==> config.mk <==
export PLATFORM = ihp-sg13g2
export DESIGN_NAME = dqsw_delay_trainer
export DESIGN_NICKNAME = d
export VERILOG_FILES = /design/src/rtl/dqsw_delay_trainer.sv
export SDC_FILE = /design/constraint.sdc
export NUM_CORES = 1
export LEC_CHECK = 0
export BUFFER_PORTS_ARGS = -buffer_cell sg13g2_buf_2
export CAP_MARGIN = 20
export CORE_MARGIN = 20
export CORE_UTILIZATION = 35
export DETAILED_ROUTE_END_ITERATION = 6
export GPL_TIMING_DRIVEN = 0
export HOLD_SLACK_MARGIN = 0.02
export PLACE_DENSITY = 0.58
export SLEW_MARGIN = 20
export SYNTH_ARGS = -nofsm -noshare
export SYNTH_HDL_FRONTEND = slang
export SYNTH_SLANG_ARGS = --single-unit
==> constraint.sdc <==
create_clock -name FAB_CLK -period 1.6 [get_ports FAB_CLK]
set_input_delay 0 -clock FAB_CLK [delete_from_list [all_inputs] [get_ports FAB_CLK]]
set_output_delay 0 -clock FAB_CLK [all_outputs]
set_load 0.02 [all_outputs]
==> src/rtl/dqsw_delay_trainer.sv <==
// dqsw_delay_trainer
// Write-leveling sequencer for one DQSW lane IOD. The delay line is swept one
// tap at a time. A single DQS rising edge is launched at each tap, and the
// RX_DATA feedback is sampled. The first stable 0->1 transition is reported on
// TAP_RESULT, and the delay line is left parked on that tap.
//
// Optional feature: define DQSW_TRAINER_EYE_MON_EN to OR the eye-monitor
// EARLY/LATE flags into a per-tap jitter flag. A set flag forces the tap to be
// classified as MIXED. Without the macro, the eye-monitor inputs are ignored.
module dqsw_delay_trainer #(
  parameter int MAX_TAPS      = 128,  // 2..256
  parameter int SETTLE_CYCLES = 16,   // >= 1
  parameter int SAMPLE_CYCLES = 8,    // >= 1
  parameter int MATCH_COUNT   = 2     // 1..8
) (
  input  logic       FAB_CLK,
  input  logic       ARST,
  input  logic       START,
  input  logic [1:0] RX_DATA,
  input  logic       DELAY_LINE_OUT_OF_RANGE,
  input  logic       EYE_MONITOR_EARLY,
  input  logic       EYE_MONITOR_LATE,
  output logic       DELAY_LINE_LOAD,
  output logic       DELAY_LINE_MOVE,
  output logic       DELAY_LINE_DIRECTION,
  output logic       EYE_MONITOR_CLEAR_FLAGS,
  output logic [1:0] TX_DATA,
  output logic [1:0] OE_DATA,
  output logic       BUSY,
  output logic       DONE,
  output logic       ERROR,
  output logic [7:0] TAP_RESULT
);

  // State encoding
  localparam logic [3:0] S_IDLE    = 4'd0;
  localparam logic [3:0] S_LOAD    = 4'd1;
  localparam logic [3:0] S_CLEAR   = 4'd2;
  localparam logic [3:0] S_PULSE   = 4'd3;
  localparam logic [3:0] S_SETTLE  = 4'd4;
  localparam logic [3:0] S_SAMPLE  = 4'd5;
  localparam logic [3:0] S_EVAL    = 4'd6;
  localparam logic [3:0] S_MOVE    = 4'd7;
  localparam logic [3:0] S_BACKOFF = 4'd8;
  localparam logic [3:0] S_DONE    = 4'd9;
  localparam logic [3:0] S_FAIL    = 4'd10;

  // Terminal counts, pre-sized to the registers they are compared against
  localparam logic [15:0] SETTLE_LAST = 16'(SETTLE_CYCLES - 1);
  localparam logic [15:0] SAMPLE_LAST = 16'(SAMPLE_CYCLES - 1);
  localparam logic [7:0]  TAP_LAST    = 8'(MAX_TAPS - 1);
  localparam logic [3:0]  MATCH_N     = 4'(MATCH_COUNT);
  localparam logic [3:0]  BACK_N      = 4'(MATCH_COUNT - 1);
  localparam logic [7:0]  MATCH_OFS   = 8'(MATCH_COUNT - 1);

  // Control / datapath registers
  logic [3:0]  r_state;
  logic [15:0] r_cnt;
  logic [7:0]  r_tap;
  logic        r_seen_zero;
  logic [3:0]  r_ones_run;
  logic [3:0]  r_back_cnt;
  logic        r_all_one;
  logic        r_any_one;
  logic [7:0]  r_tap_result;

  // Registered outputs
  logic       r_load;
  logic       r_move;
  logic       r_dir;
  logic       r_clear;
  logic [1:0] r_tx;
  logic [1:0] r_oe;
  logic       r_busy;
  logic       r_done;
  logic       r_error;

  // Combinational helpers
  logic [3:0] w_state_next;
  logic       w_idle_like;
  logic       w_start_ok;
  logic       w_in_sweep;
  logic       w_jitter;
  logic       w_is_one;
  logic       w_is_zero;
  logic [3:0] w_ones_run_next;
  logic       w_match;

`ifdef DQSW_TRAINER_EYE_MON_EN
  logic r_jitter;
  assign w_jitter = r_jitter;
`else
  logic w_unused_eye;
  assign w_unused_eye = EYE_MONITOR_EARLY | EYE_MONITOR_LATE;
  assign w_jitter     = 1'b0;
`endif

  assign w_idle_like = (r_state == S_IDLE) || (r_state == S_DONE) || (r_state == S_FAIL);
  assign w_start_ok  = w_idle_like && START;
  // LOAD is excluded from the range check: the range flag is still stale from the
  // previous sweep until the load has taken effect.
  assign w_in_sweep  = !w_idle_like && (r_state != S_LOAD);

  // Classify the tap that was just sampled and work out the new ones-run length
  always_comb begin
    w_is_one        = r_all_one && !w_jitter;
    w_is_zero       = !r_any_one && !w_jitter;
    w_ones_run_next = 4'd0;
    if (w_is_one && r_seen_zero) begin
      w_ones_run_next = r_ones_run + 4'd1;
    end
    w_match = (w_ones_run_next == MATCH_N);
  end

  // Next-state logic; an out-of-range flag during the sweep overrides everything
  always_comb begin
    w_state_next = r_state;
    case (r_state)
      S_IDLE, S_DONE, S_FAIL: begin
        if (START) begin
          w_state_next = S_LOAD;
        end
      end
      S_LOAD:   w_state_next = S_CLEAR;
      S_CLEAR:  w_state_next = S_PULSE;
      S_PULSE:  w_state_next = S_SETTLE;
      S_SETTLE: begin
        if (r_cnt == SETTLE_LAST) begin
          w_state_next = S_SAMPLE;
        end
      end
      S_SAMPLE: begin
        if (r_cnt == SAMPLE_LAST) begin
          w_state_next = S_EVAL;
        end
      end
      S_EVAL: begin
        if (w_match) begin
          // With a single-tap match the line is already on the edge tap
          w_state_next = (MATCH_COUNT > 1) ? S_BACKOFF : S_DONE;
        end else if (r_tap == TAP_LAST) begin
          w_state_next = S_FAIL;
        end else begin
          w_state_next = S_MOVE;
        end
      end
      S_MOVE:   w_state_next = S_CLEAR;
      S_BACKOFF: begin
        if (r_back_cnt == 4'd1) begin
          w_state_next = S_DONE;
        end
      end
      default:  w_state_next = S_IDLE;
    endcase
    if (w_in_sweep && DELAY_LINE_OUT_OF_RANGE) begin
      w_state_next = S_FAIL;
    end
  end

  // State register
  always_ff @(posedge FAB_CLK or posedge ARST) begin
    if (ARST) begin
      r_state <= S_IDLE;
    end else begin
      r_state <= w_state_next;
    end
  end

  // Phase counter for SETTLE and SAMPLE; restarts on every state change
  always_ff @(posedge FAB_CLK or posedge ARST) begin
    if (ARST) begin
      r_cnt <= 16'd0;
    end else if (w_state_next != r_state) begin
      r_cnt <= 16'd0;
    end else if ((r_state == S_SETTLE) || (r_state == S_SAMPLE)) begin
      r_cnt <= r_cnt + 16'd1;
    end
  end

  // Tap index follows the delay line: it steps on the same edge that raises a move
  always_ff @(posedge FAB_CLK or posedge ARST) begin
    if (ARST) begin
      r_tap <= 8'd0;
    end else if (w_start_ok) begin
      r_tap <= 8'd0;
    end else if (w_state_next == S_MOVE) begin
      r_tap <= r_tap + 8'd1;
    end else if (w_state_next == S_BACKOFF) begin
      r_tap <= r_tap - 8'd1;
    end
  end

  // Number of reverse moves still to issue while backing off onto the edge tap
  always_ff @(posedge FAB_CLK or posedge ARST) begin
    if (ARST) begin
      r_back_cnt <= 4'd0;
    end else if ((r_state == S_EVAL) && (w_state_next == S_BACKOFF)) begin
      r_back_cnt <= BACK_N;
    end else if (r_state == S_BACKOFF) begin
      r_back_cnt <= r_back_cnt - 4'd1;
    end
  end

  // Per-tap sample accumulators; they are re-armed during the pulse cycle
  always_ff @(posedge FAB_CLK or posedge ARST) begin
    if (ARST) begin
      r_all_one <= 1'b0;
      r_any_one <= 1'b0;
    end else if (r_state == S_PULSE) begin
      r_all_one <= 1'b1;
      r_any_one <= 1'b0;
    end else if (r_state == S_SAMPLE) begin
      r_all_one <= r_all_one & RX_DATA[0] & RX_DATA[1];
      r_any_one <= r_any_one | RX_DATA[0] | RX_DATA[1];
    end
  end

`ifdef DQSW_TRAINER_EYE_MON_EN
  // Any eye-monitor flag during sampling marks the tap as jittery
  always_ff @(posedge FAB_CLK or posedge ARST) begin
    if (ARST) begin
      r_jitter <= 1'b0;
    end else if (r_state == S_PULSE) begin
      r_jitter <= 1'b0;
    end else if (r_state == S_SAMPLE) begin
      r_jitter <= r_jitter | EYE_MONITOR_EARLY | EYE_MONITOR_LATE;
    end
  end
`endif

  // Edge tracking: seen_zero arms the matcher, and ones_run counts confirming taps
  always_ff @(posedge FAB_CLK or posedge ARST) begin
    if (ARST) begin
      r_seen_zero <= 1'b0;
      r_ones_run  <= 4'd0;
    end else if (w_start_ok) begin
      r_seen_zero <= 1'b0;
      r_ones_run  <= 4'd0;
    end else if (r_state == S_EVAL) begin
      r_seen_zero <= r_seen_zero | w_is_zero;
      r_ones_run  <= w_ones_run_next;
    end
  end

  // Result capture: the first tap of the confirming run; kept through FAIL
  always_ff @(posedge FAB_CLK or posedge ARST) begin
    if (ARST) begin
      r_tap_result <= 8'd0;
    end else if ((r_state == S_EVAL) && w_match && (w_state_next != S_FAIL)) begin
      r_tap_result <= r_tap - MATCH_OFS;
    end
  end

  // Output registers decoded from the next state so each strobe lines up with its state
  always_ff @(posedge FAB_CLK or posedge ARST) begin
    if (ARST) begin
      r_load  <= 1'b0;
      r_move  <= 1'b0;
      r_dir   <= 1'b0;
      r_clear <= 1'b0;
      r_tx    <= 2'b00;
      r_oe    <= 2'b00;
      r_busy  <= 1'b0;
      r_done  <= 1'b0;
      r_error <= 1'b0;
    end else begin
      r_load  <= (w_state_next == S_LOAD);
      r_move  <= (w_state_next == S_MOVE) || (w_state_next == S_BACKOFF);
      r_dir   <= (w_state_next == S_MOVE);
      r_clear <= (w_state_next == S_CLEAR);
      r_tx    <= (w_state_next == S_PULSE) ? 2'b01 : 2'b00;
      r_oe    <= (w_state_next == S_PULSE) ? 2'b11 : 2'b00;
      r_busy  <= (w_state_next != S_IDLE) && (w_state_next != S_DONE) &&
                 (w_state_next != S_FAIL);
      r_done  <= (w_state_next == S_DONE);
      r_error <= (w_state_next == S_FAIL);
    end
  end

  assign DELAY_LINE_LOAD         = r_load;
  assign DELAY_LINE_MOVE         = r_move;
  assign DELAY_LINE_DIRECTION    = r_dir;
  assign EYE_MONITOR_CLEAR_FLAGS = r_clear;
  assign TX_DATA                 = r_tx;
  assign OE_DATA                 = r_oe;
  assign BUSY                    = r_busy;
  assign DONE                    = r_done;
  assign ERROR                   = r_error;
  assign TAP_RESULT              = r_tap_result;

endmodule

==> results of run 1 <==
==> worst min-delay path, cell delays in order <==
cell and delay (ps):
buf_2 80, o21ai_1 130, nand2_1 90, inv_1 30
==> timing repair <==
item,in CTS,in global routing
setup buffers,28,11
endpoints found under the hold margin,2,0
resized for setup,48,39
hold buffers,3,0
pin swaps,25,28
gates cloned,0,0
setup endpoints to repair,41,38
==> per-stage QoR <==
stage / hold slack (ps) / TNS, ps / worst slack, ps
after global routing: 113 / -8290 / -326
after global placement: 233 / -11070 / -388
after CTS: 99.1 / -4260 / -184
final: 119 / -4410 / -214
after floorplan: 152 / 0 / 60.7
after detailed placement: 231 / -14930 / -568
==> cells by family after synthesis <==
group,share of synthesized area (%)
other,0.133
xor gates and xnor gates,8.22
AOI/OAI and AO/OA,9.14
buffers and inverters,5.01
DFF,49.2
muxes,2.65
and+or+nand+nor,25.6
==> per-layer routing <==
| layer | vias up | GRT usage (%) |
|---|---|---|
| Metal1 | 1327 | - |
| Metal2 | 1102 | 13.3 |
| Metal3 | 61 | 7.88 |
| Metal4 | 0 | 0 |
| Metal5 | - | 0 |
==> synthesized netlist by cell type (all sizes together) <==
| cell | instances |
|---|---|
| o21ai | 23 |
| and2 | 12 |
| nand2b | 8 |
| mux2 | 8 |
| tielo | 1 |
| a221oi | 3 |
| nor2b | 15 |
| a21oi | 9 |
| nor3 | 9 |
| or3 | 3 |
| nand2 | 26 |
| a21o | 8 |
| and3 | 4 |
| dfrbpq | 55 |
| or2 | 2 |
| nand4 | 10 |
| a22oi | 6 |
| buf | 14 |
| inv | 19 |
| nand3 | 12 |
| nor4 | 5 |
| nor2 | 45 |
| xnor2 | 21 |
| and4 | 2 |
| xor2 | 10 |
==> registers in the layout (all words and copies together) (netlist names) <==
signal / cells
BUSY: 1
DELAY_LINE_DIRECTION: 1
DELAY_LINE_LOAD: 1
DELAY_LINE_MOVE: 1
DONE: 1
ERROR: 1
EYE_MONITOR_CLEAR_FLAGS: 1
OE_DATA: 1
TAP_RESULT: 8
r_all_one: 1
r_any_one: 1
r_back_cnt: 4
r_cnt: 16
r_ones_run: 4
r_seen_zero: 1
r_state: 4
r_tap: 8
==> power by group through the flow <==
stage          sequential [uW]  combinational [uW]  clock, uW
2_1_floorplan             2520                1380          0
3_3_place_gp              2480                1840          0
3_5_place_dp              2480                1900          0
4_1_cts                   2450                2380        524
5_1_grt                   2470                3190        577
6_report                  2450                2930        506
==> layout make-up <==
cell class                      instances  area share (%)
Tie cell                                1           0.108
Clock inverter                          1          0.0808
Clock buffer                            9            1.94
Sequential cell                        55            40.3
Buffer                                 14            2.91
Inverter                               19            1.59
Multi-Input combinational cell        241            39.1
Timing Repair Buffer                   77            14.0
==> worst paths after layout <==
check | end | slack, ps | depth (start not counted)
max in group asynchronous | TAP_RESULT[1]$_DFFE_PP0P_ | 910 | 5
setup reg to reg | r_tap[4]$_DFFE_PP0P_ | -210 | 12
hold reg to reg | TAP_RESULT[2]$_DFFE_PP0P_ | 290 | 2
setup / recovery | r_tap[4]$_DFFE_PP0P_ | -210 | 12
hold / removal | r_state[2]$_DFF_PP0_ | 120 | 4
min in group asynchronous | r_tap[1]$_DFFE_PP0P_ | 340 | 4
==> qor.yml, run 1 <==
dieArea_sq_mm: 0.0272
drv_fanout: 0
worst_setup_path_end_kind: "flop"
overflow: 0
syn-num-nets: 338
wl_metal4_microns: 319
wire_per_inst_microns: 23.5
metal2_length_microns: 5200
fin_nets: 426
final_common_cell: "dfrbpq_1"
tightestPinTransition_ps: 359
n_fill_cell: 926
gp_congestion: 0.477
r2r-start: "r_state[3]$_DFF_PP0_"
drc: 0
initial_core_util_pct: 36.3
diodes: 0
worst_slack_ps: -214
ir_drop_v: 0.0290
cap_violations: 0
synth_cell_types: 34
dpl.hpwl_microns: 6880
p_clk_share_pct: 8.6
syn_area_per_cell_sq_um: 16.6
rsz0062_at_grt: "true"
fmax_ghz: 0.551
cts_made_buffers: 9
clk_latency_ps: 250
p_sw_uw: 1780
hold_path_class: "input port to flop"
fin_crit_sh_pct: 113
grt_first_pass_wirelength_microns: 15800
h-tree-depth: 3
period_needed_ps: 1810
cts_tree: "done"
place_inst: 370
status: "finished, violations left"
path_cells: "buf_8 -> buf_16 -> nor2b_2 -> a22oi_1 -> and4_1 -> nand4_1 -> a221oi_1 -> buf_2 -> buf_8 -> nand2_2 -> mux2_1 -> mux2_1"
cp.required_ps: 1740
grt_pass1_vias: 2536
cts.clk_slew.worst_paths_ps: 50
gr-usage-all-layers_pct: 5.14
ys_warn_count: 1
netlist_area_sq_mm: 0.00547
swShare_pct: 30.2
antenna_left: 0
violations: "setup timing"
final_util_pct: 44.6
arrival_ps: 1950
fp.dieW_microns: 165
syn_inst: 330
worstSetupStartpointType: "flop"
yosys.area.top_type: "dfrbpq_1"
crit_path_start: "r_state[3]$_DFF_PP0_"
setup_viol: 37
path_buf_inv: 4
numPortBuffers: 23
rows: 32
core-area_sq_mm: 0.0151
path_class: "flop to flop"
leakagePower_uw: 0.558
power.density_mw_per_mm2: 874
cts-root-buf: "buf_4"
slew_headroom_pct: 85.7
final_cell_count_no_fill: 417
first_pass_iters: 4
slew_violations: 0
taps: 0
ys_seq_elements: 55
antenna_found_initial: 0
yosysSeqAreaShare_pct: 49.2
synthTopCellsByArea: "dfrbpq_1 (49%), nor2_1 (5.7%), xnor2_1 (5.6%), o21ai_1 (3.8%), nand2_1 (3.3%)"
clock_skew_ps: 7.67
drtIter0Drc: 90
io_pins: 27
route.vias.total: 2490
vias_per_cell: 5.97
power_uw: 5890
cts_sinks: 55
hold_start: "DELAY_LINE_OUT_OF_RANGE"
combPwrFrac_pct: 49.8
multi_input_area_sq_mm: 0.00264
dr_wl_metal3_microns: 4300
regArea_sq_mm: 0.00271
design_area_sq_mm: 0.00674
wirelength_microns: 9810
seq_power_share_pct: 41.6
drive_gt1_share_pct: 27.8
slowest_delay_ps: 230
cp_max_fo: 7
highest_layer: "Metal4"
clockBufferDepth: 2
area_growth_pct: 23.0
hold_violations: 0
die_h_microns: 165
grt_max_degree: 9
final_cell_mix: "dfrbpq_1 (45), buf_1 (39), buf_2 (29), nor2_1 (24), o21ai_1 (23)"
cp_slowest_cell: "a221oi_1"
p_int_uw: 4110
crit_family: "simple AND/OR/NAND/NOR gates"
synth_top_area_share_pct: 49.2
dpl_cell_area_sq_mm: 0.00581
(Power assumes the default switching activity.)
==> run 2, diff against run 1 <==
--- a/config.mk
+++ b/config.mk
@@ -5,8 +5,9 @@
 export SDC_FILE = /design/constraint.sdc
 export NUM_CORES = 1
 export LEC_CHECK = 0
+export ABC_AREA = 1
 export BUFFER_PORTS_ARGS = -buffer_cell sg13g2_buf_2
-export CAP_MARGIN = 20
+export CAP_MARGIN = 10
 export CORE_MARGIN = 20
 export CORE_UTILIZATION = 35
 export DETAILED_ROUTE_END_ITERATION = 6
==> run 2 against run 1 <==
  * The flow still finishes with violations (setup timing)
  * Clock-buffer cell count did not move
  * Clock power about the same
  * Wire length increased by 5.1%
  * Final area rose by 2.7%
  * Core utilization is 1.4 points higher
  * Fmax up 7.7%
  * Highest routed layer unchanged
  * Die area decreased by 0.28%
  * Area after synthesis down 0.36%
  * Register-to-register slack improved by 130 ps
  * Sequential cell count did not move
  * Critical endpoint is now r_tap[5]$_DFFE_PP0P_
==> qor.yml, run 2 <==
final_common_cell: "nand2_1"
slew_headroom_pct: 90.4  # +4.7 points
syn_area_per_cell_sq_um: 14.1  # -15%
antenna_left: 0  # unchanged
setup_viol: 34  # -8.1%
violations: "setup timing"
dpl.hpwl_microns: 6900  # +0.18%
die_h_microns: 165  # -0.14%
cts_made_buffers: 9  # unchanged
seq_power_share_pct: 44.5  # +2.9 points
hold_path_class: "input port to flop"
combPwrFrac_pct: 46.7  # -3.1 points
overflow: 0  # unchanged
synth-main-ff-cell: "dfrbpq_1"
yosysSeqAreaShare_pct: 49.4  # +0.18 points
place_inst: 424  # +15%
grt_pass1_vias: 2755  # +8.6%
worst_slack_ps: -84.4  # +130 ps
hold_violations: 0  # unchanged
h-tree-depth: 3  # unchanged
syn-num-nets: 394  # +17%
cts-root-buf: "buf_4"
drv_fanout: 0  # unchanged
ir_drop_v: 0.0139  # -52%
cp_max_fo: 8  # +1
wire_per_inst_microns: 21.1  # -11%
vias_per_cell: 5.62  # -5.9%
rsz0062_at_grt: "true"
dr_wl_metal3_microns: 4230  # -1.4%
slew_violations: 0  # unchanged
synth_cell_types: 32  # -5.9%
fmax_ghz: 0.594  # +7.7%
cts.clk_slew.worst_paths_ps: 60  # about the same
initial_core_util_pct: 36.3  # about the same
synthTopCellsByArea: "dfrbpq_1 (49%), nand2_1 (12%), nor2_1 (8.3%), nand3_1 (4.7%), inv_1 (4.1%)"
synth_top_area_share_pct: 49.4  # +0.18 points
clk_latency_ps: 240  # about the same
ys_seq_elements: 55  # unchanged
wl_metal4_microns: 283  # -11%
numPortBuffers: 23  # unchanged
metal2_length_microns: 5800  # +12%
power_uw: 5780  # -1.8%
diodes: 0  # unchanged
gr-usage-all-layers_pct: 5.29  # +0.15 points
synthTopCellsByCount: "nand2_1 (89), nor2_1 (62), dfrbpq_1 (55)"
io_pins: 27  # unchanged
fp.dieW_microns: 165  # -0.14%
cap_violations: 0  # unchanged
dieArea_sq_mm: 0.0272  # -0.28%
gp_congestion: 0.461  # -3.3%
tightestPinTransition_ps: 240  # -119 ps
p_clk_share_pct: 8.8  # +0.2 points
worst_setup_path_end_kind: "flop"
worstSetupStartpointType: "flop"
final_cell_mix: "nand2_1 (64), buf_1 (51), dfrbpq_1 (38), inv_1 (38), nor2_1 (38)"
p_int_uw: 3870  # -5.8%
leakagePower_uw: 0.536  # -4.0%
wirelength_microns: 10300  # +5.1%
grt_max_degree: 9  # unchanged
taps: 0  # unchanged
fin_nets: 499  # +17%
area_growth_pct: 26.8
cts_tree: "done"
yosys.area.top_type: "dfrbpq_1"
netlist_area_sq_mm: 0.00545  # -0.36%
clock_skew_ps: 9.58  # +1.92 ps
drtIter0Drc: 115  # +28%
clockBufferDepth: 2  # unchanged
p_sw_uw: 1910  # +7.3%
drive_gt1_share_pct: 33.5  # +5.7 points
antenna_found_initial: 0  # unchanged
swShare_pct: 33.0  # +2.8 points
grt_first_pass_wirelength_microns: 16500  # +4.4%
core-area_sq_mm: 0.0150  # -0.38%
drc: 0  # unchanged
ys_warn_count: 1  # unchanged
status: "finished, violations left"
rows: 32  # unchanged
largest_reg_flops: 16  # unchanged
first_pass_iters: 4  # unchanged
power.density_mw_per_mm2: 836  # -4.4%
cp.required_ps: 1730  # about the same
fin_crit_sh_pct: 105  # -8.1 points
yosysMostFrequentCell: "nand2_1"
top_register: "r_cnt"
arrival_ps: 1810  # -140 ps
cts_sinks: 55  # unchanged
syn_inst: 386  # +17%
period_needed_ps: 1680  # -130 ps
route.vias.total: 2752  # +11%
final_cell_count_no_fill: 490  # +18%
path_class: "flop to flop"
[run 2: per-stage QoR]
stage | area [sq um] | worst slack, ps | utilization [%] | TNS (ps) | hold WS, ps
after floorplan | 5450 | 107 | - | 0 | 148
after global placement | 5660 | -309 | 37.7 | -9900 | 235
after detailed placement | 5770 | -615 | 38.4 | -14170 | 234
after CTS | 6480 | -53.5 | 43.1 | -939 | 26.2
after global routing | 6910 | -220 | 46.0 | -6430 | 58.2
final | 6910 | -84.4 | 46.0 | -2010 | 51.4
[run 2: metal layers]
metal | track usage, % | share of wire, % | vias up
Metal5 | 0 | 0 | -
Metal4 | 0.135 | 2.7 | 0
Metal3 | 7.70 | 41 | 54
Metal2 | 14.1 | 56 | 1225
Metal1 | - | - | 1473
[run 2: timing repair]
item,4_1_cts,5_1_grt
hold buffers,2,1
pin swaps,17,28
setup buffers,35,25
setup endpoints to repair,38,39
gates resized for setup,63,63
hold endpoints to repair,1,1
[run 2: worst max-delay path, stage by stage (launching register included)]
cell and delay, ps:
dfrbpq_2 250, inv_4 60, nand2_2 50, nor2_1 40, nor2_1 60, nand2_1 70, a21oi_2 100, nand2_2 70
nor2b_2 60, nand2_2 70, nand2_2 50, buf_8 80, inv_8 20, nand3_1 60, buf_4 120, nand2_2 70
buf_8 90, nor2_2 60, buf_8 100, nand2_1 50, nand2_1 40
[run 2: layout make-up]
class | count | area [sq um]
clock buffer | 9 | 131
inverter | 46 | 288
buffer | 6 | 78.0
clock inverter | 1 | 5.44
multi-input combinational | 277 | 2680
tie | 1 | 7.26
timing repair buffer | 95 | 996
sequential | 55 | 2730
fill | 952 | 8120
[run 2: logic make-up (layout without fill, tap and decap cells)]
family                 count (synthesis)  after routing  synth area share (%)
buffers and inverters                 53            157                  6.32
AND/OR/NAND/NOR                      233            233                  35.4
flip-flops                            55             55                  49.4
XOR/XNOR                              13             13                  3.46
other                                  1              1                 0.133
AO/OA/AOI/OAI                         31             31                  5.32
[run 2: power groups by stage]
stage	combinational [uW]	clock [uW]	sequential [uW]
finish	2700	508	2570
global route	2950	586	2600
CTS	2280	526	2550
detailed placement	1680	0	2570
global placement	1640	0	2570
floorplan	1130	0	2640
[run 2: path summary, 6_finish.rpt]
kind | startpoint | to | slack, ps | depth (start not counted)
worst max-delay path | r_state[0]$_DFF_PP0_ | r_tap[5]$_DFFE_PP0P_ | -80 | 20
worst min-delay path | START | DELAY_LINE_LOAD$_DFF_PP0_ | 50 | 3
worst max register to register | r_state[0]$_DFF_PP0_ | r_tap[5]$_DFFE_PP0P_ | -80 | 20
worst min register to register | r_seen_zero$_DFFE_PP0P_ | r_seen_zero$_DFFE_PP0P_ | 300 | 2
max in group asynchronous | ARST | r_ones_run[0]$_DFFE_PP0P_ | 890 | 5
min in group asynchronous | ARST | r_tap[6]$_DFFE_PP0P_ | 140 | 3
==> run 3, diff against run 2 <==
--- a/config.mk
+++ b/config.mk
@@ -13,7 +13,7 @@
 export DETAILED_ROUTE_END_ITERATION = 6
 export GPL_TIMING_DRIVEN = 0
 export HOLD_SLACK_MARGIN = 0.02
-export PLACE_DENSITY = 0.58
+export PLACE_DENSITY = 0.56
 export SLEW_MARGIN = 20
 export SYNTH_ARGS = -nofsm -noshare
 export SYNTH_HDL_FRONTEND = slang
==> constraint.sdc (replaced) <==
create_clock -name FAB_CLK -period 2.1 [get_ports FAB_CLK]
set_input_delay 0 -clock FAB_CLK [delete_from_list [all_inputs] [get_ports FAB_CLK]]
set_output_delay 0 -clock FAB_CLK [all_outputs]
set_load 0.02 [all_outputs]
==> run 3 against run 2 <==
  * The flow now finishes without violations
  * Total power decreased by 36%
  * Non-clock buffer count down 41
  * Sequential cell count is the same
  * Core utilization shrank 5.6 points
  * Worst setup slack improved by 300 ps
  * Wire length fell by 13%
  * Die area did not move
  * Final cell count is 8.4% lower
  * Critical path type unchanged
==> qor.yml, run 3 (synthesized netlist as in run 2, its figures left out) <==
arrival_ps: 1990  # +180 ps
leakagePower_uw: 0.578  # +7.9%
numPortBuffers: 23  # unchanged
ir_drop_v: 0.0111  # -20%
clock_skew_ps: 11.0  # +1.42 ps
grt_pass1_vias: 2576  # -6.5%
hold_start: "START"
first_pass_iters: 4  # unchanged
slew_violations: 0  # unchanged
final_util_pct: 40.4  # -5.6 points
gr-usage-all-layers_pct: 4.84  # -0.44 points
p_int_uw: 2530  # -35%
dpl_worst_slack_ps: -95.3  # +520 ps
route.vias.total: 2528  # -8.1%
gp_congestion: 0.459  # -0.50%
diodes: 0  # unchanged
drive_gt1_share_pct: 14.7  # -19 points
die_h_microns: 165  # unchanged
combPwrFrac_pct: 37.3  # -9.4 points
final_common_cell: "nand2_1"
n_fill_cell: 971  # +2.0%
area_growth_pct: 11.5
status: "finished, final reports clean"
h-tree-depth: 3  # unchanged
power.density_mw_per_mm2: 611  # -27%
fin_crit_sh_pct: 89.8  # -15 points
p_clk_share_pct: 10.5  # +1.7 points
metal2_length_microns: 5020  # -13%
path_class: "flop to flop"
regArea_sq_mm: 0.00269  # -1.1%
taps: 0  # unchanged
cp.required_ps: 2200  # +470 ps
cap_violations: 0  # unchanged
cts-root-buf: "buf_4"
multi_input_area_sq_mm: 0.00242  # -9.9%
p_sw_uw: 1190  # -38%
tightestPinTransition_ps: 238  # -2.29 ps
worstSetupStartpointType: "flop"
core-area_sq_mm: 0.0150  # unchanged
final_cell_mix: "nand2_1 (87), nor2_1 (62), dfrbpq_1 (55), inv_1 (41), buf_2 (29)"
hold-worst-slack_ps: 35.4  # -16.0 ps
cts_sinks: 55  # unchanged
cp_max_fo: 8  # unchanged
crit_path_start: "r_tap[0]$_DFFE_PP0P_"
fmax_ghz: 0.530  # -11%
cts_made_buffers: 9  # unchanged
dpl.hpwl_microns: 6840  # -0.83%
path_buf_inv: 4  # -2
fin_nets: 458  # -8.2%
worst_setup_path_end_kind: "flop"
crit_family: "simple AND/OR/NAND/NOR gates"
hold_path_class: "input port to flop"
dieArea_sq_mm: 0.0272  # unchanged
largest_reg_flops: 16  # unchanged
drv_fanout: 0  # unchanged
grt_max_degree: 9  # unchanged
drtIter0Drc: 87  # -24%
seq_power_share_pct: 52.2  # +7.7 points
rows: 32  # unchanged
slowest_delay_ps: 240  # about the same
initial_core_util_pct: 36.3  # unchanged
wl_metal4_microns: 172  # -39%
top_register: "r_cnt"
overflow: 0  # unchanged
cts.clk_slew.worst_paths_ps: 50  # about the same
path_cells: "nand3_1 -> nor3_2 -> nand4_1 -> buf_1 -> nand2b_2 -> nand2_1 -> nand3_1 -> nand2_1 -> nor2_1 -> nor2b_2 -> inv_2 -> buf_4 -> buf_1 -> nor3_1"
hold_violations: 0  # unchanged
grt_first_pass_wirelength_microns: 15200  # -7.7%
swShare_pct: 32.0  # -1.1 points
period_needed_ps: 1890  # +202 ps
antenna_found_initial: 0  # unchanged
drc: 0  # unchanged
slew_headroom_pct: 90.5  # +0.091 points
vias_per_cell: 5.63  # +0.25%
rsz0062_at_grt: "false"
dr_wl_metal3_microns: 3830  # -9.6%
io_pins: 27  # unchanged
cts_tree: "done"
worst_slack_ps: 213  # +298 ps
antenna_left: 0  # unchanged
r2r-start: "r_tap[0]$_DFFE_PP0P_"
fp.dieW_microns: 165  # unchanged
wire_per_inst_microns: 20.1  # -4.6%
clockBufferDepth: 2  # unchanged
cp_slowest_cell: "dfrbpq_1"
clk_latency_ps: 240  # about the same
setup_viol: 0  # -100%
wirelength_microns: 9020  # -13%
[run 3: cell types whose count changed in the layout (fill, tap and decap cells not counted), sizes merged]
cell,previous run,this run
buf,107,66
[run 3: final cells by class]
cell class              instances  share of cell area [%]
multi-input cells             277                    39.8
inverters                      46                    4.42
flip-flops and latches         55                    44.3
plain buffers                   7                    1.28
tie cells                       1                   0.119
repair buffers                 53                    7.85
clock inverters                 1                  0.0895
clock buffers                   9                    2.15
[run 3: stage by stage]
stage          TNS, ps  cells  total power [uW]  area [sq um]
2_1_floorplan        0    386              2870          5450
3_3_place_gp         0    409              3210          5660
3_5_place_dp      -689    424              3240          5770
4_1_cts              0    441              3650          5990
5_1_grt              0    449              3970          6080
6_report             0    449              3720          6080
[run 3: layer usage]
layer / vias to the layer above / share of wire, % / GRT usage, %
Metal1: 1388 / - / -
Metal2: 1107 / 56 / 12.5
Metal3: 31 / 42 / 7.43
Metal4: 2 / 1.9 / 0
Metal5: - / 0.033 / 0
[run 3: power by group through the flow]
stage,clock [uW],combinational [uW],sequential [uW]
6_report,391,1390,1940
5_1_grt,440,1570,1960
4_1_cts,403,1300,1940
3_5_place_dp,0,1270,1960
3_3_place_gp,0,1250,1960
2_1_floorplan,0,863,2010
[run 3: timing repair]
action / 4_1_cts / 5_1_grt
setup endpoints to repair: 11 / 25
hold buffers: 3 / 0
hold endpoints to repair: 2 / 0
setup buffers: 4 / 8
gates resized for setup: 2 / 5
pin swaps: 5 / 3
[run 3: path summary, 6_finish.rpt]
path	endpoint	slack (ps)	cells past startpoint
max	r_cnt[13]$_DFFE_PP0P_	210	14
min	DELAY_LINE_LOAD$_DFF_PP0_	40	3
max reg2reg	r_cnt[13]$_DFFE_PP0P_	210	14
min reg2reg	r_seen_zero$_DFFE_PP0P_	300	2
max in group asynchronous	TAP_RESULT[3]$_DFFE_PP0P_	1450	5
min in group asynchronous	r_cnt[13]$_DFFE_PP0P_	240	4
[run 3: tightest hold or removal path, delay by kind of cell]
kind,cells,cell delay [ps]
buffers and inverters,2,160
and+or+nand+nor,1,60
